## config.mk

```make
export PLATFORM = ihp-sg13g2
export DESIGN_NAME = raster_scheduler_flat
export DESIGN_NICKNAME = d
export VERILOG_FILES = /design/src/rtl/gpu_sched_pkg.sv /design/src/rtl/raster_scheduler_if.sv /design/src/rtl/raster_scheduler_tri_fifo.sv /design/src/rtl/raster_scheduler.sv /design/src/flat_wrapper.sv
export SDC_FILE = /design/constraint.sdc
export NUM_CORES = 2
export LEC_CHECK = 0
export ABC_AREA = 1
export BUFFER_PORTS_ARGS = -buffer_cell sg13g2_buf_2
export CAP_MARGIN = 20
export CORE_MARGIN = 25
export CORE_UTILIZATION = 30
export CTS_BUF_LIST = sg13g2_buf_16
export CTS_CLUSTER_SIZE = 7
export DETAILED_ROUTE_END_ITERATION = 8
export SETUP_SLACK_MARGIN = 0.15
export SLEW_MARGIN = 20
export SYNTH_ARGS = -nofsm -noshare
export SYNTH_HDL_FRONTEND = slang
export SYNTH_SLANG_ARGS = --single-unit
```

## constraint.sdc

```tcl
create_clock -name clk -period 3.9 [get_ports clk]
set_input_delay 0.585 -clock clk [delete_from_list [all_inputs] [get_ports clk]]
set_output_delay 0.585 -clock clk [all_outputs]
set_load 0.01 [all_outputs]
```

## src/rtl/gpu_sched_pkg.sv

```systemverilog
// Shared types for the raster scheduler: vertex/triangle payloads and FSM encoding.
package gpu_sched_pkg;

  localparam int COORD_W = 10;
  localparam int COLOR_W = 4;

  // One vertex: [2]=x, [1]=y, [0]=z, each IEEE-754 single.
  typedef logic [2:0][31:0] vertex_t;

  typedef struct packed {
    vertex_t p1;
    vertex_t p2;
    vertex_t p3;
    logic    last;
  } tri_t;

  typedef enum logic [2:0] {
    IDLE  = 3'd0,
    CLEAR = 3'd1,
    DRAIN = 3'd2,
    ISSUE = 3'd3,
    WAIT  = 3'd4,
    DONE  = 3'd5
  } sched_state_t;

  localparam int TRI_W = $bits(tri_t);

endpackage

```

## src/rtl/raster_scheduler_if.sv

```systemverilog
// Triangle source -> scheduler valid/ready channel.
interface raster_scheduler_if;
  logic                 tri_valid;
  logic                 tri_ready;
  logic                 tri_last;
  gpu_sched_pkg::vertex_t tri_p1;
  gpu_sched_pkg::vertex_t tri_p2;
  gpu_sched_pkg::vertex_t tri_p3;

  modport master (output tri_valid, tri_last, tri_p1, tri_p2, tri_p3, input tri_ready);
  modport slave  (input tri_valid, tri_last, tri_p1, tri_p2, tri_p3, output tri_ready);
endinterface

```

## src/rtl/raster_scheduler_tri_fifo.sv

```systemverilog
// Synchronous triangle FIFO; ready is registered so it never depends on push/pop combinationally.
module tri_fifo
  import gpu_sched_pkg::*;
#(
  parameter int DEPTH = 8
) (
  input  logic clk,
  input  logic areset_n,
  input  logic push,
  input  tri_t din,
  input  logic pop,
  output tri_t dout,
  output logic ready,
  output logic empty
);
  localparam int AW = $clog2(DEPTH);

  tri_t          mem [DEPTH];
  logic [AW-1:0] wr_ptr, rd_ptr;
  logic [AW:0]   count, count_nxt;
  logic          do_push, do_pop;

  assign do_push = push && ready;
  assign do_pop  = pop && !empty;
  assign empty   = (count == '0);
  assign dout    = mem[rd_ptr];

  // Occupancy after this cycle's push/pop; simultaneous push+pop nets to zero.
  always_comb begin
    count_nxt = count + {{AW{1'b0}}, do_push} - {{AW{1'b0}}, do_pop};
  end

  // Storage is not reset; occupancy tracking alone defines validity.
  always_ff @(posedge clk) begin
    if (do_push) mem[wr_ptr] <= din;
  end

  // Pointers, count and registered ready flag.
  always_ff @(posedge clk or negedge areset_n) begin
    if (!areset_n) begin
      wr_ptr <= '0;
      rd_ptr <= '0;
      count  <= '0;
      ready  <= 1'b1;
    end else begin
      if (do_push) wr_ptr <= wr_ptr + 1'b1;
      if (do_pop)  rd_ptr <= rd_ptr + 1'b1;
      count <= count_nxt;
      ready <= (count_nxt != (AW+1)'(DEPTH));
    end
  end

endmodule

```

## src/rtl/raster_scheduler.sv

```systemverilog
// Frame sequencer: optional clear sweep, then issues queued triangles to the rasterizer.
module raster_scheduler
  import gpu_sched_pkg::*;
#(
  parameter int FIFO_DEPTH = 8,
  parameter int FB_W       = 640,
  parameter int FB_H       = 480
) (
  input  logic               clk,
  input  logic               areset_n,
  input  logic               frame_go,
  input  logic               clear_en,
  input  logic [COLOR_W-1:0] clear_color,
  raster_scheduler_if.slave  tri_in,
  output logic               ru_start,
  output vertex_t            ru_p1,
  output vertex_t            ru_p2,
  output vertex_t            ru_p3,
  input  logic               ru_done,
  input  logic [COORD_W-1:0] ru_fb_x,
  input  logic [COORD_W-1:0] ru_fb_y,
  input  logic [COLOR_W-1:0] ru_data,
  input  logic               ru_fb_we,
  output logic [COORD_W-1:0] fb_x,
  output logic [COORD_W-1:0] fb_y,
  output logic [COLOR_W-1:0] fb_data,
  output logic               fb_we,
  output logic               busy,
  output logic               frame_done,
  output logic [15:0]        tri_count
);
  localparam logic [2:0] S_IDLE  = IDLE;
  localparam logic [2:0] S_CLEAR = CLEAR;
  localparam logic [2:0] S_DRAIN = DRAIN;
  localparam logic [2:0] S_ISSUE = ISSUE;
  localparam logic [2:0] S_WAIT  = WAIT;
  localparam logic [2:0] S_DONE  = DONE;

  localparam logic [COORD_W-1:0] X_MAX = COORD_W'(FB_W - 1);
  localparam logic [COORD_W-1:0] Y_MAX = COORD_W'(FB_H - 1);

  logic [2:0]         state, state_nxt;
  logic [COORD_W-1:0] cx, cy;
  logic [COLOR_W-1:0] color_q;
  logic               last_q;
  logic               fifo_empty;
  logic               job_done;
  logic               frame_start;
  tri_t               fifo_din, fifo_head;

  assign fifo_din    = '{p1: tri_in.tri_p1, p2: tri_in.tri_p2, p3: tri_in.tri_p3, last: tri_in.tri_last};
  assign frame_start = (state == S_IDLE) && frame_go;
  // ru_start marks the first WAIT cycle; done is only believed after it.
  assign job_done    = (state == S_WAIT) && !ru_start && ru_done;
  assign busy        = (state != S_IDLE);
  assign frame_done  = (state == S_DONE);

  tri_fifo #(.DEPTH(FIFO_DEPTH)) u_fifo (
    .clk      (clk),
    .areset_n (areset_n),
    .push     (tri_in.tri_valid),
    .din      (fifo_din),
    .pop      (state == S_ISSUE),
    .dout     (fifo_head),
    .ready    (tri_in.tri_ready),
    .empty    (fifo_empty)
  );

  // Next-state decode.
  always_comb begin
    state_nxt = state;
    case (state)
      S_IDLE:  if (frame_go) state_nxt = clear_en ? S_CLEAR : S_DRAIN;
      S_CLEAR: if (cx == X_MAX && cy == Y_MAX) state_nxt = S_DRAIN;
      S_DRAIN: if (!fifo_empty) state_nxt = S_ISSUE;
      S_ISSUE: state_nxt = S_WAIT;
      S_WAIT:  if (job_done) state_nxt = last_q ? S_DONE : S_DRAIN;
      S_DONE:  state_nxt = S_IDLE;
      default: state_nxt = S_IDLE;
    endcase
  end

  // State register.
  always_ff @(posedge clk or negedge areset_n) begin
    if (!areset_n) state <= S_IDLE;
    else           state <= state_nxt;
  end

  // Clear sweeper: raster-order coordinates and latched colour.
  always_ff @(posedge clk or negedge areset_n) begin
    if (!areset_n) begin
      cx      <= '0;
      cy      <= '0;
      color_q <= '0;
    end else if (frame_start) begin
      cx      <= '0;
      cy      <= '0;
      color_q <= clear_color;
    end else if (state == S_CLEAR) begin
      if (cx == X_MAX) begin
        cx <= '0;
        if (cy != Y_MAX) cy <= cy + 1'b1;
      end else begin
        cx <= cx + 1'b1;
      end
    end
  end

  // Rasterizer job registers: vertices held from ISSUE until the next ISSUE.
  always_ff @(posedge clk or negedge areset_n) begin
    if (!areset_n) begin
      ru_start <= 1'b0;
      ru_p1    <= '0;
      ru_p2    <= '0;
      ru_p3    <= '0;
      last_q   <= 1'b0;
    end else begin
      ru_start <= (state == S_ISSUE);
      if (state == S_ISSUE) begin
        ru_p1  <= fifo_head.p1;
        ru_p2  <= fifo_head.p2;
        ru_p3  <= fifo_head.p3;
        last_q <= fifo_head.last;
      end
    end
  end

  // Per-frame completed-triangle counter, saturating.
  always_ff @(posedge clk or negedge areset_n) begin
    if (!areset_n)                         tri_count <= '0;
    else if (frame_start)                  tri_count <= '0;
    else if (job_done && tri_count != '1)  tri_count <= tri_count + 1'b1;
  end

  // Frame-buffer write port: sweeper owns it during CLEAR, rasterizer otherwise.
  always_comb begin
    fb_x    = ru_fb_x;
    fb_y    = ru_fb_y;
    fb_data = ru_data;
    fb_we   = ru_fb_we;
    if (state == S_CLEAR) begin
      fb_x    = cx;
      fb_y    = cy;
      fb_data = color_q;
      fb_we   = 1'b1;
    end
  end

endmodule

```

## src/flat_wrapper.sv

```systemverilog
// flat-port wrapper written by rule: the top's interface ports become plain ports
module raster_scheduler_flat import gpu_sched_pkg::*;
#(
  parameter int FIFO_DEPTH = 8,
  parameter int FB_W       = 640,
  parameter int FB_H       = 480
)
  (clk, areset_n, frame_go, clear_en, clear_color, ru_start, ru_p1, ru_p2, ru_p3, ru_done, ru_fb_x, ru_fb_y, ru_data, ru_fb_we, fb_x, fb_y, fb_data, fb_we, busy, frame_done, tri_count, tri_in_tri_valid, tri_in_tri_last, tri_in_tri_p1, tri_in_tri_p2, tri_in_tri_p3, tri_in_tri_ready);
  raster_scheduler_if tri_in_i ();
  input  logic clk;
  input  logic areset_n;
  input  logic frame_go;
  input  logic clear_en;
  input  logic [COLOR_W-1:0] clear_color;
  output logic ru_start;
  output vertex_t ru_p1;
  output vertex_t ru_p2;
  output vertex_t ru_p3;
  input  logic ru_done;
  input  logic [COORD_W-1:0] ru_fb_x;
  input  logic [COORD_W-1:0] ru_fb_y;
  input  logic [COLOR_W-1:0] ru_data;
  input  logic ru_fb_we;
  output logic [COORD_W-1:0] fb_x;
  output logic [COORD_W-1:0] fb_y;
  output logic [COLOR_W-1:0] fb_data;
  output logic fb_we;
  output logic busy;
  output logic frame_done;
  output logic [15:0] tri_count;
  input wire logic [$bits(tri_in_i.tri_valid)-1:0] tri_in_tri_valid;
  input wire logic [$bits(tri_in_i.tri_last)-1:0] tri_in_tri_last;
  input wire logic [$bits(tri_in_i.tri_p1)-1:0] tri_in_tri_p1;
  input wire logic [$bits(tri_in_i.tri_p2)-1:0] tri_in_tri_p2;
  input wire logic [$bits(tri_in_i.tri_p3)-1:0] tri_in_tri_p3;
  output wire logic [$bits(tri_in_i.tri_ready)-1:0] tri_in_tri_ready;
  assign tri_in_i.tri_valid = tri_in_tri_valid;
  assign tri_in_i.tri_last = tri_in_tri_last;
  assign tri_in_i.tri_p1 = tri_in_tri_p1;
  assign tri_in_i.tri_p2 = tri_in_tri_p2;
  assign tri_in_i.tri_p3 = tri_in_tri_p3;
  assign tri_in_tri_ready = tri_in_i.tri_ready;
  raster_scheduler #(.FIFO_DEPTH(FIFO_DEPTH), .FB_W(FB_W), .FB_H(FB_H)) u_core (.clk(clk), .areset_n(areset_n), .frame_go(frame_go), .clear_en(clear_en), .clear_color(clear_color), .tri_in(tri_in_i), .ru_start(ru_start), .ru_p1(ru_p1), .ru_p2(ru_p2), .ru_p3(ru_p3), .ru_done(ru_done), .ru_fb_x(ru_fb_x), .ru_fb_y(ru_fb_y), .ru_data(ru_data), .ru_fb_we(ru_fb_we), .fb_x(fb_x), .fb_y(fb_y), .fb_data(fb_data), .fb_we(fb_we), .busy(busy), .frame_done(frame_done), .tri_count(tri_count));
endmodule
```

### Yosys cells after proc, flatten, opt, wreduce, memory -nomap -nowiden

Memory sizes are Yosys's and may differ from the RTL's. A register that Yosys moved wholly into a read port is not among the register bits.
Cells that the tools add are included.

| word-level totals | value |
|---|---|
| memories kept | 1 |
| logic and storage cells | 73 |
| RAM bits | 2312 |
| register bits after elaboration | 55 |
| output and inout port bits | 333 |
| latch bits | 0 |
| input port bits | 324 |
| memory bits (read-only) | 0 |

| operators by class | value |
|---|---|
| reduce and logical (&&, ||, !) cells | 19 |
| add/sub/neg operators | 7 |
| bitwise operators | 0 |
| equal/unequal tests | 14 |
| divide/modulo/power cells | 0 |
| muxes and demuxes | 22 |
| $mul | 0 |
| shift operators | 0 |
| magnitude comparators | 0 |

Memories:

| name | depth | width | read ports | clocked after Yosys merged registers in | wr ports | line | text |
|---|---|---|---|---|---|---|---|
| u_core.u_fifo.mem | 8 | 289 | 1 | 1 | 1 | raster_scheduler_tri_fifo.sv:18 | `tri_t mem [DEPTH];` |

Operators with widths:

| cell | number |
|---|---|
| 10-bit two-way mux | 9 |
| 16-bit two-way mux | 2 |
| 10-bit by 1-bit adder with 10-bit output, second input constant | 2 |
| 16-bit by 1-bit adder with 16-bit output, second input constant | 1 |
| 16-bit inequality test, second input constant | 1 |
| 3-bit two-way mux | 5 |
| 3-bit one-hot mux with 5 select lines | 1 |
| 10-bit equality test, second input constant | 1 |
| 10-bit by 9-bit equality test with 1-bit output, second input constant | 1 |
| 10-bit by 9-bit inequality test with 1-bit output, second input constant | 1 |
| 2-bit nonzero test | 4 |
| 1-bit logical AND | 7 |
| 3-bit by 1-bit adder with 3-bit output, second input constant | 2 |
| 3-bit by 2-bit equality test with 1-bit output, second input constant | 2 |
| 3-bit equality test, second input constant | 2 |
| 4-bit by 1-bit adder with 4-bit output | 1 |
| 4-bit zero test | 1 |
| 4-bit two-way mux | 1 |
| 2-bit by 1-bit inequality test with 1-bit output, second input constant | 2 |
| 2-bit inequality test, second input constant | 2 |
| 4-bit inequality test, second input constant | 1 |
| 4-bit AND reduction | 1 |
| 4-bit by 1-bit subtractor with 4-bit output | 1 |
| 3-bit by 1-bit equality test with 1-bit output, second input constant | 1 |
| 6 further kinds | 10 |

### Logic depth before layout (Yosys ltp)

| logic depth | value |
|---|---|
| word-level depth | 6 |
| depth in mapped cells | 15 |

### Modules after synthesis

From an unflattened synthesis, not the netlist that was laid out.

| second synthesis, totals | value |
|---|---|
| cells, all modules | 11682 |
| area, all modules | 221612.7 um2 |

Modules (own cells, without submodules):

| module | seq. area each (um2) | instances | area each (um2) | cells each |
|---|---|---|---|---|
| tri_fifo | 113801.0 | 1 | 197399.6 | 10754 |
| raster_scheduler | 16313.3 | 1 | 24213.1 | 928 |

### Worst setup path before layout

No wires, ideal clock.

| timing path | value |
|---|---|
| path type | reg2out |
| from | register u_core.state[1] |
| to | output port fb_data[0] |
| arrival | 1.001 ns |
| buffers on the path | 4 |
| stages on the path, launching flop included | 8 |
| setup slack | 2.314 ns |
| required time | 3.315 ns |
| cells stage by stage | dfrbpq_1 buf_1 inv_1 nand2_1 buf_1 buf_2 buf_1 mux2_1 |

| on the way | value |
|---|---|
| cells in the longest elaborated chain, start to end | 2 |

RTL lines:

| element | line | text |
|---|---|---|
| start: declaration | raster_scheduler.sv:42 | `logic [2:0] state, state_nxt;` |
| start signal: assignment | raster_scheduler.sv:86 | `else state <= state_nxt;` |
| 3-bit by 1-bit equality test with 1-bit output | raster_scheduler.sv:141 | `if (state == S_CLEAR) begin` |
| 4-bit two-way mux | raster_scheduler.sv:141 |  |
| end: declaration | flat_wrapper.sv:26 | `output logic [COLOR_W-1:0] fb_data;` |

Every way passes these cells.

### Worst setup path after layout

| timing path | value |
|---|---|
| from | register u_core.u_fifo.ready |
| to | memory u_core.u_fifo.mem[3][245] (netlist bit) |

| on the way | value |
|---|---|
| cells in the longest elaborated chain, start to end | 3 |

RTL lines:

| element | line | text |
|---|---|---|
| start: declaration | raster_scheduler_tri_fifo.sv:13 | `output logic ready,` |
| start signal: assignment | raster_scheduler_tri_fifo.sv:49 | `ready <= (count_nxt != (AW+1)'(DEPTH));` |
| 1-bit logical AND | raster_scheduler_tri_fifo.sv:23 | `assign do_push = push && ready;` |
| 1-bit two-way mux | raster_scheduler_tri_fifo.sv:35 | `if (do_push) mem[wr_ptr] <= din;` |
| 1-bit two-way mux (not written as such) | raster_scheduler_tri_fifo.sv:35 |  |
| end: declaration | raster_scheduler_tri_fifo.sv:18 |  |

Every way passes these cells.

==> reports/results.txt <==
Status: finished, violations left
Failing checks: fanout limit
Initial antenna violation count: 16
Max-fanout violation count: 8
Worst setup margin: 990 ps
CP Capture Type: flip-flop
Vias in the first global route: 99,700
Max incr delay on CP: 820 ps
Crit path max-delay cell type: nor2b_1
YS warnings: 1
DR vias: 97,800
Htree depth: 6
WP buf/inv: 6
Crit-path cells: inv_1, nand2_1, nor2_1, inv_1, nor2b_1, buf_2, buf_1, buf_1, buf_1, nor2_1, a21oi_1
Row cnt: 223
Die Span X: 898 um
Place WS: 399 ps
Crit Path Class: reg2reg
Initial core utilization: 0.302
Post-synthesis sequential area ratio: 0.604
Routed WL per cell: 30.3 um
Avg Cell Area, Syn: 16.7 um^2
Final wirelength: 511,000 um
Total track usage: 0.0783
Worst-Skew Late Latency: 500 ps
Final setup fails: 0
CTS tree: built
DP Wirelength: 393,000 um
Synth cell types: 31
Die height: 898 um
Period utilization: 0.746
Worst Clk Skew: 29.6 ps
Final weighted congestion in routability-driven placement: 0.511
Routed Metal2 length: 264,000 um
Leak Pwr: 29,700 nW
Worst vdd ir: 13.8 mV
Post-synth top cells: 2,656 x dfrbpq_1, 2,135 x o21ai_1, 1,850 x nand2_1
Buffers on Ports: 656
PD cells: 416 nW/um^2
Core Box Area: 714,000 um^2
Clock sink count: 2,656
Fin Setup TNS: 0 ps
DRC errors left: 0
Mapped Area: 216,000 um^2
Root buf cell: buf_16
Worst slew margin: 0.574
Largest net degree at the start of global routing: 17
Die Area: 806,000 um^2
Drt pass-1 iters: 5
Unrepaired setup endpoints after global routing: no
CP dominant cell by count: buf_1
CTS buffer count: 449
Slew Limit Fails: 0
Share of layout cells above drive strength 1: 0.0768
Routed wl Metal4: 12,100 um
# IOs: 657
Leading area contributor after synthesis: dfrbpq_1
Crit path max-delay family: simple AND/OR/NAND/NOR gates
#FFs+latches synth: 2,656
Post-DRT Antenna Nets: 0
Post-CTS Resized: 0
Fmax: 344 MHz
1st-iter DRT viols: 4,741
Worst-path fanout max: 8
Max Cap Violations: 0
Clock transition at path regs: 20 ps
Most common cell in the synthesized netlist: dfrbpq_1
Tmin final: 2910 ps
Startpoint types: flip-flop
Nets@finish: 17,200
Uppermost layer routed: Metal5
Grt total ovfl: 0
Global-route wire length before repair: 751,000 um
HP Class: in2reg
Final hold violation count: 0
Routed wl Metal3: 235,000 um
Main synth FF type: dfrbpq_1
Layout overhead on the synthesized area: 22.1%
Worst-margin pin slew: 1070 ps
Cells after Synth: 12,900
Vias per cell: 5.79
Tot Pwr: 0.109 W
Arrival time worst endpoint: 3280 ps
Critical Path RT: 4270 ps
Tapcells: 0
Top cells by area, synth: dfrbpq_1 60%, o21ai_1 9.0%, nand2_1 6.2%, a21oi_1 4.9%, nand3_1 4.7%
Clock tree buffer depth: 4
Synth top area share: 0.604
[cells in the final DEF, fill, tap and decap left out, types with 15 or more instances in the layout]
master and n:
antennanp 15, nand3_1 1116, buf_4 27, a22oi_1 212, nor2_1 937, nand2_1 1850
a21oi_1 1176, buf_8 35, inv_1 741, a221oi_1 120, buf_1 1440, nand2b_1 810
dfrbpq_1 2656, o21ai_1 2135, buf_16 455, buf_2 758, tiehi 2312
[path summary, 6_finish.rpt]
check                                                   startpoint                                   to  cells after the start  slack, ps
worst min-delay path                             tri_in_tri_p3[14]   u_core.u_fifo.mem[5][15]$_DFFE_PP_                      3        280
worst max register to register       u_core.u_fifo.ready$_DFF_PN1_  u_core.u_fifo.mem[3][245]$_DFFE_PP_                     11        990
max in group asynchronous                                 areset_n     u_core.u_fifo.count[2]$_DFF_PN0_                      5       2370
worst max-delay path                 u_core.u_fifo.ready$_DFF_PN1_  u_core.u_fifo.mem[3][245]$_DFFE_PP_                     11        990
worst min register to register  u_core.u_fifo.mem[1][98]$_DFFE_PP_   u_core.u_fifo.mem[1][98]$_DFFE_PP_                      2        280
min in group asynchronous                                 areset_n         u_core.ru_p3[62]$_DFFE_PN0P_                      2        790
[logic make-up (layout without fill, tap and decap cells)]
kind of cell,count (synthesis),count (layout),share of synthesized area
XOR/XNOR,12,12,0.000808
buffers and inverters,1782,3471,0.0590
AO/OA/AOI/OAI,3645,3645,0.158
multiplexers,11,11,0.000926
other,1,2327,0.0000337
flip-flops,2656,2656,0.604
AND/OR/NAND/NOR,4764,4764,0.178
[sequential cells by signal, indices dropped and copies added (netlist names), 4 cells and up]
register	flops
u_core.ru_p3	96
u_core.ru_p2	96
u_core.cy	10
u_core.color_q	4
u_core.cx	10
u_core.tri_count	16
u_core.u_fifo.count	4
u_core.u_fifo.mem	2312
u_core.ru_p1	96
[area by class of cell]
| class | count | area (um^2) |
|---|---|---|
| inverters | 740 | 4040 |
| multi-input cells | 8432 | 72800 |
| repair buffers | 2274 | 18800 |
| flip-flops and latches | 2656 | 130000 |
| clock buffers | 453 | 20500 |
| diodes | 15 | 81.6 |
| clock inverters | 4 | 21.8 |
| fillers | 44600 | 451000 |
| tie cells | 2312 | 16800 |
[timing repair]
| action | in CTS | in global routing |
|---|---|---|
| setup buffers | 0 | 0 |
| hold endpoints to repair | 5 | 7 |
| hold buffers | 5 | 7 |
[where the power goes]
part / switching [W] / total (W) / internal [W]
logic: 0.0161 / 0.0260 / 0.00989
clock network: 0.00867 / 0.0255 / 0.0168
registers: 0.00401 / 0.0579 / 0.0539
[per-stage QoR]
stage	hold slack [ps]	instance area, um^2	instances	utilization
6_report	276	263000	16900	0.369
5_1_grt	2.59	263000	16900	0.368
4_1_cts	1.10	263000	16900	0.368
3_5_place_dp	278	242000	16400	0.339
3_3_place_gp	274	242000	16400	0.339
2_1_floorplan	264	232000	15200	-
[per-layer routing]
layer	track usage	up-vias
Metal4	0.000804	9
Metal1	-	50900
Metal5	0	-
Metal2	0.184	45200
Metal3	0.133	1645
[worst min-delay path, stage by stage]
cell     delay [ps]
buf_2            60
nand2_1          40
o21ai_1          40
Power figures use the tool's default switching activity.
